<file path="config.mk">
export PLATFORM = asap7
export DESIGN_NAME = action_engine
export DESIGN_NICKNAME = d
export VERILOG_FILES = /design/src/rtl/action_engine.sv
export SDC_FILE = /design/constraint.sdc
export NUM_CORES = 1
export LEC_CHECK = 0
export BUFFER_PORTS_ARGS = -buffer_cell BUFx2_ASAP7_75t_R
export CAP_MARGIN = 20
export CELL_PAD_IN_SITES_DETAIL_PLACEMENT = 1
export CELL_PAD_IN_SITES_GLOBAL_PLACEMENT = 1
export CORE_ASPECT_RATIO = 0.9
export CORE_MARGIN = 1
export CORE_UTILIZATION = 44
export CORNER = TC
export DETAILED_ROUTE_END_ITERATION = 8
export MAX_ROUTING_LAYER = M5
export PLACE_DENSITY = 0.86
export SLEW_MARGIN = 20
export SYNTH_ARGS = -nofsm -noshare
export SYNTH_HDL_FRONTEND = slang
export SYNTH_SLANG_ARGS = --single-unit
</file>
<file path="constraint.sdc">
# times in ps, capacitances in fF
create_clock -name clk -period 595 [get_ports clk]
set_input_delay 59.5 -clock clk [delete_from_list [all_inputs] [get_ports clk]]
set_output_delay 59.5 -clock clk [all_outputs]
set_load 2 [all_outputs]
</file>
<file path="src/rtl/action_engine.sv">
`default_nettype none
// ============================================================================
// Module  : action_engine
// Brief   : Fetches 64-bit action primitives from SRAM and applies them to the
//           packet header; checksum hand-off enabled by ACTION_ENGINE_CKSUM_EN.
// Revision: 1.0 - initial release
// ============================================================================
module action_engine #(
    parameter int ADDR_W   = 32,
    parameter int HDR_BASE = 14,
    parameter int MAX_PRIM = 16,
    parameter int PORT_W   = 4,
    parameter int MCAST_W  = 16
) (
    input  logic               clk,
    input  logic               rst,
    input  logic               start_i,
    input  logic [ADDR_W-1:0]  start_addr_i,
    output logic               mem_ce_o,
    output logic               mem_we_o,
    output logic [ADDR_W-1:0]  mem_addr_o,
    output logic [3:0]         mem_width_o,
    output logic [31:0]        mem_data_o,
    input  logic [31:0]        mem_data_i,
    output logic               cksum_start_o,
    output logic [ADDR_W-1:0]  cksum_src_o,
    output logic [7:0]         cksum_len_o,
    output logic [ADDR_W-1:0]  cksum_dst_o,
    input  logic               cksum_ready_i,
    input  logic               cksum_mem_ce_i,
    input  logic               cksum_mem_we_i,
    input  logic [ADDR_W-1:0]  cksum_mem_addr_i,
    input  logic [3:0]         cksum_mem_width_i,
    input  logic [31:0]        cksum_mem_data_i,
    output logic               done_o,
    output logic               err_o,
    output logic [PORT_W-1:0]  port_o,
    output logic [MCAST_W-1:0] mcast_o,
    output logic               recirc_o
);

    localparam int C_CNT_W = $clog2(MAX_PRIM + 1);
`ifdef ACTION_ENGINE_CKSUM_EN
    localparam bit C_CKSUM_EN = 1'b1;
`else
    localparam bit C_CKSUM_EN = 1'b0;
`endif

    localparam logic [5:0] C_OP_NOP       = 6'd0;
    localparam logic [5:0] C_OP_CKSUM     = 6'd1;
    localparam logic [5:0] C_OP_ADD       = 6'd2;
    localparam logic [5:0] C_OP_COPY      = 6'd3;
    localparam logic [5:0] C_OP_SET       = 6'd4;
    localparam logic [5:0] C_OP_SET_PORT  = 6'd5;
    localparam logic [5:0] C_OP_SET_MCAST = 6'd6;
    localparam logic [5:0] C_OP_RECIRC    = 6'd7;

    typedef enum logic [3:0] {
        S_IDLE = 4'd0, S_F0  = 4'd1, S_F1  = 4'd2, S_F2   = 4'd3,
        S_EXEC = 4'd4, S_RD  = 4'd5, S_RDW = 4'd6, S_WR   = 4'd7,
        S_CK   = 4'd8, S_DONE = 4'd9, S_ERR = 4'd10
    } state_t;

    state_t               state_q, state_d;
    logic [ADDR_W-1:0]    pc_q, pc_d;
    logic [31:0]          hi_q, hi_d, lo_q, lo_d;
    logic [C_CNT_W-1:0]   cnt_q, cnt_d;
    logic [31:0]          data_q, data_d;
    logic [PORT_W-1:0]    port_q, port_d;
    logic [MCAST_W-1:0]   mcast_q, mcast_d;
    logic                 recirc_q, recirc_d;
    logic [ADDR_W-1:0]    ck_src_q, ck_src_d, ck_dst_q, ck_dst_d;
    logic [7:0]           ck_len_q, ck_len_d;
    logic                 ck_req;

    // Primitive decode: the high word carries opcode/offsets/width, the low word imm.
    logic [5:0]        opcode;
    logic [1:0]        wcode;
    logic [31:0]       imm;
    logic [ADDR_W-1:0] dst_addr, src_addr;
    logic [31:0]       wmask;
    logic [3:0]        wbytes;

    assign opcode   = hi_q[31:26];
    assign dst_addr = ADDR_W'(HDR_BASE) + ADDR_W'(hi_q[25:14]);
    assign src_addr = ADDR_W'(HDR_BASE) + ADDR_W'(hi_q[13:2]);
    assign wcode    = hi_q[1:0];
    assign imm      = lo_q;

    always_comb begin
        wmask  = 32'hFFFF_FFFF;
        wbytes = 4'd0;
        case (wcode)
            2'd0:    begin wmask = 32'h0000_00FF; wbytes = 4'd1; end
            2'd1:    begin wmask = 32'h0000_FFFF; wbytes = 4'd2; end
            2'd2:    begin wmask = 32'hFFFF_FFFF; wbytes = 4'd4; end
            default: begin wmask = 32'hFFFF_FFFF; wbytes = 4'd0; end
        endcase
    end

    always_comb begin
        state_d     = state_q;
        pc_d        = pc_q;
        hi_d        = hi_q;
        lo_d        = lo_q;
        cnt_d       = cnt_q;
        data_d      = data_q;
        port_d      = port_q;
        mcast_d     = mcast_q;
        recirc_d    = recirc_q;
        ck_src_d    = ck_src_q;
        ck_len_d    = ck_len_q;
        ck_dst_d    = ck_dst_q;
        ck_req      = 1'b0;
        mem_ce_o    = 1'b0;
        mem_we_o    = 1'b0;
        mem_addr_o  = '0;
        mem_width_o = 4'd0;
        mem_data_o  = 32'd0;
        done_o      = 1'b0;
        err_o       = 1'b0;
        case (state_q)
            S_IDLE: begin
                if (start_i) begin
                    state_d  = S_F0;
                    pc_d     = start_addr_i;
                    cnt_d    = '0;
                    port_d   = '0;
                    mcast_d  = '0;
                    recirc_d = 1'b0;
                end
            end
            S_F0: begin
                if (cnt_q == C_CNT_W'(MAX_PRIM)) begin
                    state_d = S_ERR;
                end else begin
                    mem_ce_o    = 1'b1;
                    mem_addr_o  = pc_q;
                    mem_width_o = 4'd4;
                    state_d     = S_F1;
                end
            end
            S_F1: begin
                mem_ce_o    = 1'b1;
                mem_addr_o  = pc_q + ADDR_W'(4);
                mem_width_o = 4'd4;
                hi_d        = mem_data_i;
                state_d     = S_F2;
            end
            S_F2: begin
                lo_d    = mem_data_i;
                pc_d    = pc_q + ADDR_W'(8);
                state_d = S_EXEC;
            end
            S_EXEC: begin
                cnt_d = cnt_q + C_CNT_W'(1);
                // Only field-touching opcodes care about the width code.
                case (opcode)
                    C_OP_NOP:       state_d = S_DONE;
                    C_OP_CKSUM: begin
                        if (C_CKSUM_EN) begin
                            ck_src_d = src_addr;
                            ck_len_d = imm[7:0];
                            ck_dst_d = dst_addr;
                            state_d  = S_CK;
                        end else begin
                            state_d = S_ERR;
                        end
                    end
                    C_OP_ADD, C_OP_COPY: state_d = (wcode == 2'd3) ? S_ERR : S_RD;
                    C_OP_SET: begin
                        data_d  = imm & wmask;
                        state_d = (wcode == 2'd3) ? S_ERR : S_WR;
                    end
                    C_OP_SET_PORT:  begin port_d   = PORT_W'(imm);  state_d = S_F0; end
                    C_OP_SET_MCAST: begin mcast_d  = MCAST_W'(imm); state_d = S_F0; end
                    C_OP_RECIRC:    begin recirc_d = 1'b1;          state_d = S_F0; end
                    default:        state_d = S_ERR;
                endcase
            end
            S_RD: begin
                mem_ce_o    = 1'b1;
                mem_addr_o  = (opcode == C_OP_ADD) ? dst_addr : src_addr;
                mem_width_o = wbytes;
                state_d     = S_RDW;
            end
            S_RDW: begin
                data_d  = ((opcode == C_OP_ADD) ? (mem_data_i + imm) : mem_data_i) & wmask;
                state_d = S_WR;
            end
            S_WR: begin
                mem_ce_o    = 1'b1;
                mem_we_o    = 1'b1;
                mem_addr_o  = dst_addr;
                mem_width_o = wbytes;
                mem_data_o  = data_q;
                state_d     = S_F0;
            end
            S_CK: begin
                // Ready hands the SRAM port back combinationally in the same cycle.
                if (cksum_ready_i) begin
                    state_d = S_F0;
                end else begin
                    ck_req      = 1'b1;
                    mem_ce_o    = cksum_mem_ce_i;
                    mem_we_o    = cksum_mem_we_i;
                    mem_addr_o  = cksum_mem_addr_i;
                    mem_width_o = cksum_mem_width_i;
                    mem_data_o  = cksum_mem_data_i;
                end
            end
            S_DONE: begin
                done_o = 1'b1;
                if (!start_i) state_d = S_IDLE;
            end
            S_ERR: begin
                done_o = 1'b1;
                err_o  = 1'b1;
                if (!start_i) state_d = S_IDLE;
            end
            default: state_d = S_IDLE;
        endcase
    end

    always_ff @(posedge clk) begin
        if (rst) begin
            state_q  <= S_IDLE;
            pc_q     <= '0;
            hi_q     <= 32'd0;
            lo_q     <= 32'd0;
            cnt_q    <= '0;
            data_q   <= 32'd0;
            port_q   <= '0;
            mcast_q  <= '0;
            recirc_q <= 1'b0;
            ck_src_q <= '0;
            ck_len_q <= 8'd0;
            ck_dst_q <= '0;
        end else begin
            state_q  <= state_d;
            pc_q     <= pc_d;
            hi_q     <= hi_d;
            lo_q     <= lo_d;
            cnt_q    <= cnt_d;
            data_q   <= data_d;
            port_q   <= port_d;
            mcast_q  <= mcast_d;
            recirc_q <= recirc_d;
            ck_src_q <= ck_src_d;
            ck_len_q <= ck_len_d;
            ck_dst_q <= ck_dst_d;
        end
    end

    assign port_o   = port_q;
    assign mcast_o  = mcast_q;
    assign recirc_o = recirc_q;

`ifdef ACTION_ENGINE_CKSUM_EN
    assign cksum_start_o = ck_req;
    assign cksum_src_o   = ck_src_q;
    assign cksum_len_o   = ck_len_q;
    assign cksum_dst_o   = ck_dst_q;
`else
    assign cksum_start_o = 1'b0;
    assign cksum_src_o   = '0;
    assign cksum_len_o   = 8'd0;
    assign cksum_dst_o   = '0;
    wire w_unused_ck = &{1'b0, ck_req, ck_src_q, ck_len_q, ck_dst_q};
`endif

endmodule
`default_nettype wire

</file>
==> results of run 1 <==
metal layers:
| metal | GRT usage [%] | up-vias |
|---|---|---|
| M1 | - | 6433 |
| M2 | 31.6 | 9834 |
| M3 | 26.1 | 1468 |
| M4 | 3.73 | 239 |
| M5 | 3.59 | 0 |
| M6 | - | 0 |
| M7 | - | - |
final timing paths:
check                   startpoint  slack, ps        endpoint
setup / recovery           pc_q[4]         12  mem_addr_o[28]
hold / removal    start_addr_i[29]          5        pc_q[29]
setup reg to reg            imm[0]         61      data_q[30]
hold reg to reg         data_q[24]         66      data_q[24]
repair_timing:
| action | CTS | global route |
|---|---|---|
| pin swaps | 1 | 1 |
| endpoints found under the hold margin | 2 | 0 |
| gates resized for setup | 1 | 0 |
| hold buffers | 2 | 0 |
| endpoints found under the setup margin | 3 | 3 |
| setup buffers | 1 | 4 |
kinds of logic after synthesis:
logic type | synth area share [%]
buf+inv | 11.8
flops | 23.4
fa+ha+maj | 1.10
simple gates | 24.9
other cells | 0.0222
xor+xnor | 3.34
compound gates | 35.5
placed cells by master (no fill, tap or decap), types with 22 or more instances in the layout:
master,instances
OA21x2_ASAP7_75t_R,74
TIELOx1_ASAP7_75t_R,73
OR3x1_ASAP7_75t_R,71
AND3x1_ASAP7_75t_R,71
AO221x1_ASAP7_75t_R,25
NAND2x1_ASAP7_75t_R,134
AOI21x1_ASAP7_75t_R,36
OA211x2_ASAP7_75t_R,123
AO22x1_ASAP7_75t_R,22
OAI22x1_ASAP7_75t_R,23
AND4x1_ASAP7_75t_R,27
BUFx2_ASAP7_75t_R,232
NOR2x1_ASAP7_75t_R,41
BUFx3_ASAP7_75t_R,24
AND2x2_ASAP7_75t_R,103
OAI21x1_ASAP7_75t_R,43
XNOR2x2_ASAP7_75t_R,31
OR4x1_ASAP7_75t_R,36
OR2x2_ASAP7_75t_R,31
AO21x1_ASAP7_75t_R,111
DFFHQNx1_ASAP7_75t_R,157
AO32x1_ASAP7_75t_R,91
INVx1_ASAP7_75t_R,184
cell type report:
| cell class | instances | area [um^2] |
|---|---|---|
| clock buffers | 21 | 6.18 |
| flip-flops and latches | 158 | 46.1 |
| fillers | 3119 | 228 |
| tie cells | 73 | 3.19 |
| multi-input cells | 1188 | 128 |
| inverters | 185 | 8.12 |
| repair buffers | 259 | 19.4 |
| clock inverters | 11 | 1.56 |
| well taps | 148 | 4.32 |
stage by stage:
| stage | utilization [%] | total power [uW] | std cells | setup slack, ps |
|---|---|---|---|---|
| 6_report | 48.8 | 1740 | 2043 | 11.6 |
| 5_1_grt | 48.8 | 1790 | 2043 | 1.31 |
| 4_1_cts | 48.7 | 1730 | 2039 | 0.464 |
| 3_5_place_dp | 46.9 | 1340 | 2004 | 74.0 |
| 3_3_place_gp | 46.9 | 1330 | 2004 | 83.6 |
| 2_1_floorplan | - | 1220 | 1807 | 115 |
registers in the layout (all words and copies together) (netlist names):
signal	cells
cnt_q	5
data_q	32
hi_q	32
imm	32
mcast_o	16
pc_q	32
port_o	4
recirc_o	1
state_q	4
power groups by stage:
stage	logic (uW)	registers [uW]	clock network, uW
after global placement	783	545	0
final	812	540	391
after CTS	799	538	392
after detailed placement	793	548	0
after global routing	842	543	403
after floorplan	707	512	0
worst max-delay path, cell delays in order, from the launching register on:
cell	delay (ps)
DFFHQNx2_ASAP7_75t_R	67
OR4x2_ASAP7_75t_R	60
OR3x2_ASAP7_75t_R	47
OR2x6_ASAP7_75t_R	33
OR3x1_ASAP7_75t_R	43
OR3x1_ASAP7_75t_R	48
OR4x1_ASAP7_75t_R	54
OAI21x1_ASAP7_75t_R	19
AOI21x1_ASAP7_75t_R	13
AO221x1_ASAP7_75t_R	33
BUFx2_ASAP7_75t_R	23
==> results.md, run 1 <==
- Hold Violations, Final: 0
- Total number of yosys warnings: 1
- Synthesized instance count: 1735
- Boundary Pins: 304
- Startpoint types: flop
- Shortest clock period the worst path allows after layout: 583 ps
- Wire length of the first global-routing pass: 9.01 mm
- Initial Utilization: 44.3%
- Number of cells on the worst hold path: 3
- Sink Count: 158
- Total gr overflow: 0
- Worst-case reg-to-reg path depth: 12
- Share of synthesized area occupied by flip-flops and latches: 23.4%
- Final period utilization: 98.1%
- TritonCTS clock tree: built
- Row cnt: 74
- Final Setup Violations: 0
- Power share of the clock group: 22.4%
- CTS root buf: BUFx8_ASAP7_75t_R
- Core area: 445 um^2
- Total global-route track usage: 17.3%
- Main area contributors after synthesis: DFFHQNx1_ASAP7_75t_R, OA211x2_ASAP7_75t_R, BUFx2_ASAP7_75t_R, NAND2x1_ASAP7_75t_R, AO32x1_ASAP7_75t_R
- Post-synthesis average cell area: 0.114 um^2
- Result of the run: complete, no violations
- Switching share of power: 41.5%
- Chip Width: 24.3 um
- Routability cong.: 0.671
- Combinational share of power: 46.6%
- Number of pins with negative max-slew slack in the final report: 0
- Detailed placement HPWL: 4.49 mm
- Areal power density over the cells: 8040 nW/um^2
- LEAKAGE: 0.209 uW
- Fraction of post-synthesis cell area in the top cell type by area: 23.4%
- Biggest fanout along the worst timing path: 7
- Peak VDD IR: 2.98 mV
- Post-Route Hold Slack: 5.50 ps
- Pin count of the biggest net entering global routing: 58
- Proportion of register bits with asynchronous set or reset after synthesis: 0%
- M3 routed WL: 2.85 mm
- Routed vias/inst: 8.80
- Number of optimization iterations in the first detailed-route pass: 6
- M4 wirelength from detailed routing: 797 um
- Hold crit path type: primary input to flop
- Clk Latency, worst-skew pair: 82 ps
- Reported max-cap violation count: 0
- Data arrival, critical path: 524 ps
- Area grow syn2layout: 9.95%
- Depth of the CTS H-tree: 4
- Die footprint: 537 um^2
- Crit path required time: 536 ps
- Via count of the first global-routing pass: 16300
- Final #Nets: 2021
- Total of buffers placed on input and output ports: 230
- Dominant register cell in the synthesized netlist: DFFHQNx1_ASAP7_75t_R
- Detailed Route Iter0 Violations: 472
- Relative contribution of sequential cells to total power: 31.0%
- Post-route setup TNS: 0 ps
- Placed Instance Area: 208 um^2
- Synth top cells by count: BUFx2_ASAP7_75t_R, INVx1_ASAP7_75t_R, DFFHQNx1_ASAP7_75t_R
- Most instantiated library cell after synthesis: BUFx2_ASAP7_75t_R
- Critical path class: flop to output port
- Number of diodes added for antenna fixing: 0
- Post-Synthesis Cell Area: 197 um^2
- Capturing element type of the critical path: output port
- Overall routed net length: 6.11 mm
- DRT M2 WL: 2.23 mm
- Post-Layout Inst Area: 217 um^2
- Top cell type by total area after synthesis: DFFHQNx1_ASAP7_75t_R
- Cell Int Power: 1020 uW
- Number of different library cells in the post-synthesis netlist: 44
- Unrepaired setup endpoints after global routing: no
- Largest clock skew in the final design: 6.89 ps
- CTS Buffer Depth: 2
- Reg clk slew, reported paths: 14 ps
- Rel. slew slack: 34.2%
- Count of antenna-violating nets left after detailed routing: 0
- DR vias: 18000
- Post-synthesis register bit count: 158
- Transition at the pin with the smallest max-transition slack: 210 ps
- Fmax: 1.71 GHz
- Highest signal layer in the routed design: M5
- Proportion of layout cells with a drive suffix above 1: 37.4%
- DR DRC count: 0
- CTS Buf Count: 17
- Routed WL per cell: 2.99 um
- Net load switching power: 723 uW
- Vertical die dimension: 22.1 um
No activity file was read; power rests on OpenSTA's default activity.
==> inputs of run 2 (changes only) <==
--- a/config.mk
+++ b/config.mk
@@ -11,11 +11,12 @@
 export CELL_PAD_IN_SITES_GLOBAL_PLACEMENT = 1
 export CORE_ASPECT_RATIO = 0.9
 export CORE_MARGIN = 1
-export CORE_UTILIZATION = 44
+export CORE_UTILIZATION = 40
 export CORNER = TC
+export CTS_BUF_LIST = BUFx2_ASAP7_75t_R BUFx4_ASAP7_75t_R BUFx8_ASAP7_75t_R
 export DETAILED_ROUTE_END_ITERATION = 8
 export MAX_ROUTING_LAYER = M5
-export PLACE_DENSITY = 0.86
+export PLACE_DENSITY_LB_ADDON = 0.1
 export SLEW_MARGIN = 20
 export SYNTH_ARGS = -nofsm -noshare
 export SYNTH_HDL_FRONTEND = slang
==> results.md, run 2 (synthesis gave the netlist of run 1 again) <==
- Detailed placement HPWL: 4.69 mm (+4.6%)
- Highest signal layer in the routed design: M5
- Total gr overflow: 0 (unchanged)
- Proportion of layout cells with a drive suffix above 1: 37.4% (about the same)
- Switching share of power: 44.0% (+2.5 points)
- Areal power density over the cells: 7540 nW/um^2 (-6.2%)
- Worst Setup Slack, final: 15.9 ps (+4.35 ps)
- Final #Nets: 2020 (-0.049%)
- Sink Count: 158 (unchanged)
- Hold crit path type: primary input to flop
- Relative contribution of sequential cells to total power: 32.8% (+1.8 points)
- Setup slack at placement: 67.6 ps (-6.41 ps)
- CTS Buffer Depth: 2 (unchanged)
- DRT M2 WL: 2.59 mm (+16%)
- Routed vias/inst: 8.59 (-2.3%)
- Number of optimization iterations in the first detailed-route pass: 4 (-2)
- Worst path slowest cell: DFFHQNx2_ASAP7_75t_R
- Capturing element type of the critical path: output port
- Total of buffers placed on input and output ports: 230 (unchanged)
- Most frequent cells in the layout: BUFx2_ASAP7_75t_R, INVx1_ASAP7_75t_R, DFFHQNx1_ASAP7_75t_R
- Total global-route track usage: 16.6% (-0.78 points)
- Boundary Pins: 304 (unchanged)
- Cell Int Power: 906 uW (-11%)
- Crit-path leading delay family: simple AND/OR/NAND/NOR gates
- Area grow syn2layout: 8.88%
- Number of cells on the worst hold path: 3 (unchanged)
- Startpoint types: flop
- WP depth: 10 (unchanged)
- Initial Utilization: 40.6% (-3.7 points)
- Reg clk slew, reported paths: 21 ps (+7 ps)
- Rel. slew slack: 27.7% (-6.6 points)
- Pin count of the biggest net entering global routing: 61 (+5.2%)
- Count of antenna-violating nets left after detailed routing: 0 (unchanged)
- Final period utilization: 97.3% (-0.73 points)
- Max incr delay on CP: 70 ps (+3 ps)
- Net load switching power: 712 uW (-1.5%)
- Largest clock skew in the final design: 6.13 ps (-0.758 ps)
- Power share of the clock group: 16.4% (-6.0 points)
- Via count of the first global-routing pass: 16200 (-0.42%)
- Overall routed net length: 6.36 mm (+4.2%)
- LEAKAGE: 0.204 uW (-2.3%)
- Result of the run: complete, no violations
- Hold Violations, Final: 0 (unchanged)
- Most common cell after layout, fill and taps aside: BUFx2_ASAP7_75t_R
- Data arrival, critical path: 520 ps (-4 ps)
- Vertical die dimension: 23.1 um (+4.4%)
- CTS root buf: BUFx8_ASAP7_75t_R
- Routability cong.: 0.665 (-0.95%)
- Combinational share of power: 50.8% (+4.2 points)
- M4 wirelength from detailed routing: 542 um (-32%)
- Crit path required time: 536 ps (about the same)
- Post-route setup TNS: 0 ps (unchanged)
- TritonCTS clock tree: built
- Routed WL per cell: 3.11 um (+4.0%)
- Number of diodes added for antenna fixing: 0 (unchanged)
- Fmax: 1.73 GHz (+0.75%)
- Row cnt: 77 (+4.1%)
- CTS Buf Count: 17 (unchanged)
- Critical path class: flop to output port
- Cell chain of the critical path: OR4x2 > OR3x2 > OR2x6 > OR3x1 > OR3x1 > OR4x1 > OAI21x1 > AOI21x1 > AO221x1 > BUFx2
- Depth of the CTS H-tree: 4 (unchanged)
- Chip Width: 25.4 um (+4.5%)
- Unrepaired setup endpoints after global routing: no
- Cell type with the highest occurrence count on the critical path: OR3x1_ASAP7_75t_R
- Reported max-cap violation count: 0 (unchanged)
- Detailed Route Iter0 Violations: 355 (-25%)
- Buffers plus inverters on the worst setup path: 1 (unchanged)
- Clk Latency, worst-skew pair: 70 ps (-12 ps)
- Die footprint: 586 um^2 (+9.1%)
- CTS Hold Bufs: 0 (-2)
- Number of pins with negative max-slew slack in the final report: 0 (unchanged)
- Worst-case reg-to-reg path depth: 12 (unchanged)
- Wire length of the first global-routing pass: 9.32 mm (+3.4%)
- Core area: 485 um^2 (+9.1%)
- Biggest fanout along the worst timing path: 7 (unchanged)
- M3 routed WL: 3.02 mm (+6.2%)
- Peak VDD IR: 3.27 mV (+9.6%)
- DR DRC count: 0 (unchanged)
- Final Setup Violations: 0 (unchanged)
- Transition at the pin with the smallest max-transition slack: 232 ps (+21.0 ps)
- DR vias: 17600 (-2.1%)
- Shortest clock period the worst path allows after layout: 579 ps (-4.35 ps)
run 2: timing repair:
item                       4_1_cts  5_1_grt
setup endpoints to repair        0        2
setup buffers                    0        3
gates resized for setup          0        1
run 2: final timing paths:
| kind | to | slack (ps) | start |
|---|---|---|---|
| worst max register to register | data_q[30] | 64 | imm[0] |
| worst max-delay path | mem_addr_o[28] | 16 | pc_q[4] |
| worst min register to register | data_q[29] | 65 | data_q[29] |
| worst min-delay path | pc_q[17] | 11 | start_addr_i[17] |
run 2: worst register-to-register path, stage delays in order, from the launching register on:
cell                  delay [ps]
DFFHQNx1_ASAP7_75t_R          71
INVx1_ASAP7_75t_R             24
AND2x2_ASAP7_75t_R            27
FAx1_ASAP7_75t_R              38
NAND2x1_ASAP7_75t_R           22
AO221x1_ASAP7_75t_R           40
AO32x1_ASAP7_75t_R            53
AO32x1_ASAP7_75t_R            55
AO211x2_ASAP7_75t_R           53
AO21x1_ASAP7_75t_R            47
AO21x1_ASAP7_75t_R            35
AO211x2_ASAP7_75t_R           30
AO32x1_ASAP7_75t_R            23
run 2: through the flow:
stage               std cells  hold slack (ps)  cell area (um^2)  util (%)  total power, uW
floorplan                1807             61.3               200         -             1220
CTS                      2045             6.96               214      44.2             1610
global placement         2013             63.5               209      43.1             1350
detailed placement       2013             65.2               209      43.1             1350
finish                   2048             10.6               215      44.3             1620
global route             2048             7.36               215      44.3             1670
run 2: final cells by class:
class                      instances  area, um^2
sequential                       158        46.1
tie                               73        3.19
clock buffer                      18        3.15
fill                            3331         270
multi-input combinational       1188         128
tap                              154        4.49
clock inverter                    14        2.32
inverter                         185        8.12
timing repair buffer             258        19.4
run 2: power by group through the flow:
stage	registers, uW	logic [uW]	clock network [uW]
floorplan	512	707	0
detailed placement	545	809	0
CTS	531	812	268
global placement	544	805	0
global route	537	856	277
finish	531	823	265
run 2: per-layer routing:
layer,vias up,track usage [%]
M7,-,-
M6,0,-
M5,0,3.00
M4,237,3.68
M3,1075,25.4
M2,9858,29.8
M1,6431,-
==> inputs of run 3 (changes only) <==
--- a/config.mk
+++ b/config.mk
@@ -10,7 +10,6 @@
 export CELL_PAD_IN_SITES_DETAIL_PLACEMENT = 1
 export CELL_PAD_IN_SITES_GLOBAL_PLACEMENT = 1
 export CORE_ASPECT_RATIO = 0.9
-export CORE_MARGIN = 1
 export CORE_UTILIZATION = 40
 export CORNER = TC
 export CTS_BUF_LIST = BUFx2_ASAP7_75t_R BUFx4_ASAP7_75t_R BUFx8_ASAP7_75t_R
==> constraint.sdc (replaced) <==
# times in ps, capacitances in fF
create_clock -name clk -period 595 [get_ports clk]
set_input_delay 59.5 -clock clk [delete_from_list [all_inputs] [get_ports clk]]
set_output_delay 59.5 -clock clk [all_outputs]
set_load 1 [all_outputs]
==> results.md, run 3 (synthesis gave the netlist of run 1 again) <==
- Total global-route track usage: 16.4% (-0.16 points)
- Pin count of the biggest net entering global routing: 54 (-11%)
- Register area: 46.1 um^2 (unchanged)
- Row cnt: 77 (unchanged)
- Detailed Route Iter0 Violations: 473 (+33%)
- Non-filler instance count after layout: 2047 (-0.049%)
- Capturing element type of the critical path: output port
- Initial Utilization: 40.6% (unchanged)
- Post-Route Hold Slack: 14.3 ps (+3.73 ps)
- CTS root buf: BUFx8_ASAP7_75t_R
- Hold crit path type: primary input to flop
- Vertical die dimension: 23.1 um (unchanged)
- Post-route setup TNS: 0 ps (unchanged)
- Proportion of layout cells with a drive suffix above 1: 37.3% (about the same)
- Number of pins with negative max-slew slack in the final report: 0 (unchanged)
- Placed Cells: 2013 (unchanged)
- Data arrival, critical path: 519 ps (about the same)
- Routed vias/inst: 8.62 (+0.29%)
- LEAKAGE: 0.203 uW (-0.25%)
- Overall routed net length: 6.35 mm (-0.24%)
- CTS Buf Count: 17 (unchanged)
- Die footprint: 586 um^2 (unchanged)
- Final Core Density: 44.0% (-0.24 points)
- Unrepaired setup endpoints after global routing: no
- Area used by multi-input combinational logic: 128 um^2 (unchanged)
- Result of the run: complete, no violations
- M3 routed WL: 2.99 mm (-0.93%)
- Hold Violations, Final: 0 (unchanged)
- Final Setup Violations: 0 (unchanged)
- DR vias: 17600 (+0.24%)
- Depth of the CTS H-tree: 4 (unchanged)
- Critical path class: flop to output port
- Core area: 485 um^2 (unchanged)
- M4 wirelength from detailed routing: 525 um (-3.1%)
- Final period utilization: 97.2% (-0.11 points)
- Shortest clock period the worst path allows after layout: 578 ps (-0.658 ps)
- Number of optimization iterations in the first detailed-route pass: 4 (unchanged)
- Boundary Pins: 304 (unchanged)
- Number of diodes added for antenna fixing: 0 (unchanged)
- Wire length of the first global-routing pass: 9.19 mm (-1.3%)
- Area grow syn2layout: 8.28%
- Number of fill cells: 3316 (-0.45%)
- Chip Width: 25.4 um (unchanged)
- Transition at the pin with the smallest max-transition slack: 230 ps (-1.58 ps)
- Most common cell after layout, fill and taps aside: BUFx2_ASAP7_75t_R
- Peak VDD IR: 2.49 mV (-24%)
- Count of antenna-violating nets left after detailed routing: 0 (unchanged)
- Detailed placement HPWL: 4.65 mm (-1.0%)
- Crit path required time: 536 ps (about the same)
- Clk Latency, worst-skew pair: 68 ps (-2 ps)
- Most frequent cells in the layout: BUFx2_ASAP7_75t_R, INVx1_ASAP7_75t_R, DFFHQNx1_ASAP7_75t_R
- Routability cong.: 0.644 (-3.1%)
- Total of buffers placed on input and output ports: 230 (unchanged)
- Sink Count: 158 (unchanged)
- TritonCTS clock tree: built
- Reg clk slew, reported paths: 18 ps (-3 ps)
- DRT M2 WL: 2.63 mm (+1.4%)
- Reported max-cap violation count: 0 (unchanged)
- Areal power density over the cells: 7410 nW/um^2 (-1.7%)
- Rel. slew slack: 28.1% (+0.49 points)
- Largest clock skew in the final design: 5.24 ps (-0.892 ps)
- CTS Hold Bufs: 0 (unchanged)
- CTS Buffer Depth: 2 (unchanged)
- Final #Nets: 2020 (unchanged)
- Startpoint types: flop
- Via count of the first global-routing pass: 15900 (-1.8%)
- Total gr overflow: 0 (unchanged)
- DR DRC count: 0 (unchanged)
- Fmax: 1.73 GHz (+0.11%)
- Routed WL per cell: 3.10 um (-0.19%)
- Biggest fanout along the worst timing path: 7 (unchanged)
-- run 3: cell types whose count changed in the layout (fill, tap and decap cells not counted), sizes merged --
cell     previous run  this run
CKINVDC             4         0
BUF               276       279
-- run 3: final cells by class --
cell class,instances,area share [%]
repair buffers,258,9.17
clock buffers,21,1.58
well taps,154,2.10
multi-input cells,1188,59.9
inverters,185,3.80
tie cells,73,1.50
flip-flops and latches,158,21.6
clock inverters,10,0.376
-- run 3: repair_timing --
item | 4_1_cts | 5_1_grt
gates resized for setup | 0 | 1
endpoints found under the setup margin | 0 | 2
setup buffers | 0 | 3
-- run 3: report_power, final --
| part | total (uW) | internal (uW) | switching [uW] |
|---|---|---|---|
| logic | 808 | 358 | 449 |
| registers | 532 | 432 | 100 |
| clock network | 243 | 114 | 128 |
-- run 3: per-stage QoR --
stage	setup slack, ps	instance area [um^2]	power (uW)
3_5_place_dp	68.1	209	1340
3_3_place_gp	76.3	209	1330
6_report	16.6	213	1580
2_1_floorplan	115	200	1200
4_1_cts	9.73	213	1580
5_1_grt	3.12	213	1630
-- run 3: worst paths after layout --
kind,start,endpoint,slack (ps),cells past startpoint
setup / recovery,pc_q[4],mem_addr_o[29],17,10
hold reg to reg,data_q[24],data_q[24],64,2
hold / removal,start_addr_i[16],pc_q[16],14,3
setup reg to reg,imm[0],data_q[30],65,12
-- run 3: routing by layer --
| metal | GRT usage, % | part of all wire [%] | vias up |
|---|---|---|---|
| M1 | - | - | 6430 |
| M2 | 30.2 | 41 | 9889 |
| M3 | 25.1 | 47 | 1107 |
| M4 | 3.23 | 8.3 | 218 |
| M5 | 2.65 | 3.2 | 0 |
| M6 | - | 0 | 0 |
| M7 | - | 0 | - |
-- run 3: critical path, cell delays in order, from the launching register on --
cell and delay, ps:
DFFHQNx2_ASAP7_75t_R 72, OR4x2_ASAP7_75t_R 61, OR3x2_ASAP7_75t_R 47, OR2x6_ASAP7_75t_R 33, OR3x1_ASAP7_75t_R 42, OR3x1_ASAP7_75t_R 48
OR4x1_ASAP7_75t_R 57, OR3x1_ASAP7_75t_R 37, AOI21x1_ASAP7_75t_R 14, AO21x2_ASAP7_75t_R 18, BUFx2_ASAP7_75t_R 19
